### src/rtl/edf_pkg.sv
// edf_pkg: shared FSM state type, default timestamp width and EDF deadline compare
package edf_pkg;

    typedef enum logic [1:0] {IDLE, SCAN, OFFER, CLAIM} edf_state_e;

    localparam int TsWidthDefault = 64;

    // Unsigned strict-less: on equal deadlines the incumbent (lower index) keeps the slot
    function automatic logic edf_earlier(input logic [TsWidthDefault-1:0] a,
                                         input logic [TsWidthDefault-1:0] b);
        return a < b;
    endfunction

endpackage

### src/rtl/edf_arbiter.sv
// edf_arbiter: sequential earliest-deadline-first selection over gateway cells, offered via valid/ready then claimed
//   clk_i/rst_i   clock, synchronous active-high reset
//   mtime_i       current machine time, used for the late flag
//   ip_i, dl_i    per-source pending flags and deadlines (source k at [k*TsWidth +: TsWidth])
//   irq_ready_i   core accepts the offer
//   irq_valid_o, irq_id_o, irq_dl_o, irq_late_o   offered winner (id/dl/late zero when not valid)
//   claim_o       one-hot claim pulse back to the winning gateway cell
module edf_arbiter
    import edf_pkg::*;
#(
    parameter int NSource = 8,
    parameter int TsWidth = TsWidthDefault
) (
    input  logic                         clk_i,
    input  logic                         rst_i,
    input  logic [TsWidth-1:0]           mtime_i,
    input  logic [NSource-1:0]           ip_i,
    input  logic [NSource*TsWidth-1:0]   dl_i,
    input  logic                         irq_ready_i,
    output logic                         irq_valid_o,
    output logic [$clog2(NSource)-1:0]   irq_id_o,
    output logic [TsWidth-1:0]           irq_dl_o,
    output logic                         irq_late_o,
    output logic [NSource-1:0]           claim_o
);

    localparam int IdWidth = $clog2(NSource);

    edf_state_e         state_q, state_d;
    logic [IdWidth-1:0] idx_q, idx_d;
    logic [IdWidth-1:0] best_id_q, best_id_d;
    logic [TsWidth-1:0] best_dl_q, best_dl_d;
    logic               best_vld_q, best_vld_d;
    logic               late_q, late_d;
    logic [TsWidth-1:0] cur_dl;
    logic               take;

    always_comb begin
        cur_dl     = dl_i[idx_q*TsWidth +: TsWidth];
        take       = ip_i[idx_q] && (!best_vld_q || edf_earlier(cur_dl, best_dl_q));
        state_d    = state_q;
        idx_d      = idx_q;
        best_id_d  = best_id_q;
        best_dl_d  = best_dl_q;
        best_vld_d = best_vld_q;
        late_d     = late_q;
        unique case (state_q)
            IDLE: begin
                if (|ip_i) begin
                    state_d    = SCAN;
                    idx_d      = '0;
                    best_vld_d = 1'b0;
                end
            end
            SCAN: begin
                if (take) begin
                    best_id_d  = idx_q;
                    best_dl_d  = cur_dl;
                    best_vld_d = 1'b1;
                end
                if (idx_q == IdWidth'(NSource - 1)) begin
                    // late uses the final winner, including the last source just examined
                    state_d = best_vld_d ? OFFER : IDLE;
                    late_d  = edf_earlier(best_dl_d, mtime_i);
                end else begin
                    idx_d = idx_q + 1'b1;
                end
            end
            OFFER: begin
                // handshake beats withdraw when both happen in the same cycle
                if (irq_ready_i) state_d = CLAIM;
                else if (!ip_i[best_id_q]) state_d = IDLE;
            end
            CLAIM: state_d = IDLE;
            default: state_d = IDLE;
        endcase
    end

    always_ff @(posedge clk_i) begin
        if (rst_i) begin
            state_q    <= IDLE;
            idx_q      <= '0;
            best_id_q  <= '0;
            best_dl_q  <= '0;
            best_vld_q <= 1'b0;
            late_q     <= 1'b0;
        end else begin
            state_q    <= state_d;
            idx_q      <= idx_d;
            best_id_q  <= best_id_d;
            best_dl_q  <= best_dl_d;
            best_vld_q <= best_vld_d;
            late_q     <= late_d;
        end
    end

    assign irq_valid_o = state_q == OFFER;
    assign irq_id_o    = irq_valid_o ? best_id_q : '0;
    assign irq_dl_o    = irq_valid_o ? best_dl_q : '0;
    assign irq_late_o  = irq_valid_o && late_q;
    assign claim_o     = (state_q == CLAIM) ? (NSource'(1) << best_id_q) : '0;

endmodule
### config.mk
export PLATFORM = ihp-sg13g2
export DESIGN_NAME = edf_arbiter
export DESIGN_NICKNAME = d
export VERILOG_FILES = /design/src/rtl/edf_pkg.sv /design/src/rtl/edf_arbiter.sv
export SDC_FILE = /design/constraint.sdc
export NUM_CORES = 1
export LEC_CHECK = 0
export BUFFER_PORTS_ARGS = -buffer_cell sg13g2_buf_2
export CAP_MARGIN = 30
export CORE_AREA = 30 30 242 245
export DETAILED_ROUTE_END_ITERATION = 8
export DIE_AREA = 0 0 272 275
export GPL_TIMING_DRIVEN = 0
export PLACE_DENSITY = 0.82
export SYNTH_ARGS = -nofsm -noshare
export SYNTH_HDL_FRONTEND = slang
export SYNTH_SLANG_ARGS = --single-unit
### constraint.sdc
create_clock -name clk_i -period 4.8 [get_ports clk_i]
set_input_delay 0.96 -clock clk_i [delete_from_list [all_inputs] [get_ports clk_i]]
set_output_delay 0.96 -clock clk_i [all_outputs]
set_load 0.05 [all_outputs]
==> summary.md <==
| Metric | Value |
|---|---|
| Outcome | `complete, but fails checks` |
| Violated checks | `fanout limit` |
| Row cnt | `56` |
| Register bit total from synthesis | `74` |
| Post-synth top area cell | `mux4_1` |
| Initial antenna violation count | `0` |
| Clock sink count | `74` |
| Antenna cells | `0` |
| Vias per cell | `6.59` |
| GRT Total Usage | `0.175` |
| Max IR drop VDD | `2.86 mV` |
| Die area | `74,800 µm²` |
| Most frequent cells in the layout | `buf_2 (687), nor2_1 (189), buf_1 (171)` |
| Gr ovfl total | `0` |
| Crit. End Element | `flip-flop` |
| Number of max-cap violations | `0` |
| Nets | `2,968` |
| Compound-Gate Fraction of Synth Area | `0.100` |
| Pin count of the biggest net entering global routing | `17` |
| Post-DP HPWL | `91,700 µm` |
| Area of the multi-input gates | `15,700 µm²` |
| Share of cells above drive strength 1 | `0.342` |
| Worst setup path end | `late_q` |
| Max_slew headroom | `0.839` |
| Max-fanout violation count | `1` |
| Crit-path max FO | `8` |
| Syn_area_per_cell | `14.4 µm²` |
| CTS tree | `done` |
| Num CTS Buffers | `17` |
| Final setup fails | `0` |
| Max-slew violations | `0` |
| Clock skew | `11.6 ps` |
| Die Ht | `275 µm` |
| Fin. Hold Viols | `0` |
| Post-route ant nets | `0` |
| Mapped Area | `22,100 µm²` |
| Post-CTS Hold Fix Bufs | `0` |
| Initial Utilization | `0.493` |
| Vias in the first global route | `15,185` |
| H-tree levels | `4` |
| XOR/XNOR share of the synthesized area | `0.0467` |
| Simple-gate share of the synthesized area | `0.234` |
| Final wirelength | `104,000 µm` |
| FF/Latch Area | `3630 µm²` |
| Tapcells inserted | `0` |
| Die X | `272 µm` |
| WL per Instance | `43.4 µm` |
| Mapped Cells | `1,536` |
| Mux cell area share after synthesis | `0.327` |
| # IOs | `664` |
| Reg2reg setup slack | `150 ps` |
| Residual DRC | `0` |
| RSZ-0062 raised after global routing | `false` |
| Final Power | `2.76 mW` |
| Crit path time final | `4650 ps` |
| Ranking of synthesized cells by area | `mux4_1 (20%), dfrbpq_1 (16%), mux2_1 (13%), nor2_1 (6.2%), nor3_1 (4.2%)` |
| Crit path launch | `idx_q[1]` |
| First-pass iteration count of the detailed router | `5` |
| Sequential area share after synthesis | `0.164` |
| Core box area | `44,800 µm²` |
| Required @ worst endpoint | `4950 ps` |
| Share of the synthesized area in the top cell type | `0.197` |
| Clock Latency Late Sink | `310 ps` |
| Via Count | `15,721` |
| Ys Warns | `1` |
| Max stage delay cell, worst path | `a221oi_1` |
| P_leak | `1120 nW` |
| Clk root buf | `buf_8` |
| Synth cell types | `40` |
| Crit Reg-Reg Startpoint | `idx_q[1]` |
| CTS Buffer Depth | `2` |
| Pwr Density | `90.3 nW/µm²` |
| Setup TNS | `0 ps` |
| Worst setup path class | `flip-flop to flip-flop` |
| Leading cell type in the layout, fill and taps excluded | `buf_2` |
| First-pass GRT wire length | `139,000 µm` |
| Crit share post-route | `0.969` |
| Number of DRC markers in iteration 0 | `1,444` |
| Worst-margin pin slew | `404 ps` |
| Fill cell count | `2,247` |
| Placer Congestion | `0.677` |
| Worst path max stage delay | `290 ps` |
| Startpoint Class | `flip-flop` |
| Cell mode on critical path | `buf_8` |
| # port buffers | `657` |
| WP data arrival | `4800 ps` |
| R2R cell count | `30` |
| Fmax | `215 MHz` |
| R2R Path End | `late_q` |
| Clk pin slew, worst setup/hold paths | `30 ps` |
| Post-synth top flop | `dfrbpq_1` |
| Largest family of logic cells by synthesized area | `multiplexers` |
| Area Overhead vs Synth | `38.4%` |
| Worst hold path type | `flip-flop to flip-flop` |
## registers in the layout, indices dropped and copies added (netlist names)
signal and flops:
best_dl_q 64, best_id_q 3, idx_q 3, state_q 2, best_vld_q 1, late_q 1
## metal layers
layer | wire length [µm] | share of wire | vias to the layer above | global-route usage
Metal4 | 8190 | 0.079 | 46 | 0.0157
Metal1 | - | - | 7200 | -
Metal3 | 46800 | 0.45 | 1000 | 0.286
Metal2 | 47900 | 0.46 | 7475 | 0.410
Metal5 | 678 | 0.0065 | - | 0.00144
## timing repair
item	CTS	global route
gates resized for setup	73	36
setup buffers	6	5
pin swaps	11	14
setup endpoints to repair	68	13
endpoints found under the hold margin	0	0
## cells by family (layout without fill, tap and decap cells)
kind of cell | after synthesis | in the layout
simple gates | 599 | 599
buf+inv | 299 | 1075
mux | 273 | 273
compound gates | 219 | 219
flops | 74 | 74
xor+xnor | 71 | 71
other cells | 1 | 74
## report_power, final
group	switching, mW	internal, mW
Combinational	0.562	0.550
Clock	0.233	0.503
Sequential	0.0129	0.898
## worst max-delay path, delay by kind of cell, from the launching register on
family / cells / cell delay [ps]
AO/OA/AOI/OAI: 10 / 1590
multiplexers: 1 / 270
flip-flops: 1 / 220
buffers and inverters: 14 / 1640
AND/OR/NAND/NOR: 5 / 760
## synthesized netlist by cell type, types with 4 or more instances
| library cell | instances |
|---|---|
| nand2_1 | 97 |
| mux2_1 | 157 |
| nand2b_1 | 40 |
| nor2b_1 | 23 |
| xor2_1 | 10 |
| nand3b_1 | 4 |
| nand3_1 | 20 |
| dfrbpq_1 | 74 |
| buf_8 | 17 |
| mux4_1 | 114 |
| a21o_1 | 11 |
| inv_1 | 107 |
| and3_1 | 4 |
| a221oi_1 | 22 |
| a21oi_1 | 94 |
| a21oi_2 | 4 |
| buf_2 | 20 |
| buf_4 | 20 |
| o21ai_1 | 64 |
| nor2_1 | 189 |
| and2_1 | 45 |
| a22oi_1 | 24 |
| nor4_2 | 6 |
| buf_16 | 10 |
| nor4_1 | 18 |
| buf_1 | 123 |
| nand4_1 | 23 |
| xnor2_1 | 61 |
| or2_1 | 13 |
| nor3_1 | 103 |
## cell type report
class / instances / area share
buffer: 187 / 0.0728
clock buffer: 17 / 0.0245
clock inverter: 6 / 0.00107
inverter: 109 / 0.0195
multi-input combinational: 1162 / 0.513
sequential: 74 / 0.119
tie: 74 / 0.0176
timing repair buffer: 756 / 0.233
## metrics by stage
step | hold WS (ps) | util | std cells | setup WS [ps] | instance area, µm²
finish | 323 | 0.682 | 2385 | 151 | 30600
global route | 323 | 0.682 | 2385 | 18.6 | 30600
CTS | 314 | 0.677 | 2382 | 1.63 | 30300
detailed placement | 305 | 0.652 | 2354 | -2650 | 29200
global placement | 302 | 0.638 | 2266 | 254 | 28600
floorplan | 288 | - | 1609 | 1310 | 22600
## worst min-delay path by stage
stage | depth (start not counted) | end | start
after floorplan | 2 | best_dl_q[5] | best_dl_q[5]
after detailed placement | 2 | best_dl_q[12] | best_dl_q[12]
after global placement | 2 | best_dl_q[51] | best_dl_q[51]
final | 2 | best_dl_q[51] | best_dl_q[51]
after CTS | 2 | best_dl_q[12] | best_dl_q[12]
after global routing | 2 | best_dl_q[12] | best_dl_q[12]
No activity file was read; power rests on OpenSTA's default activity.
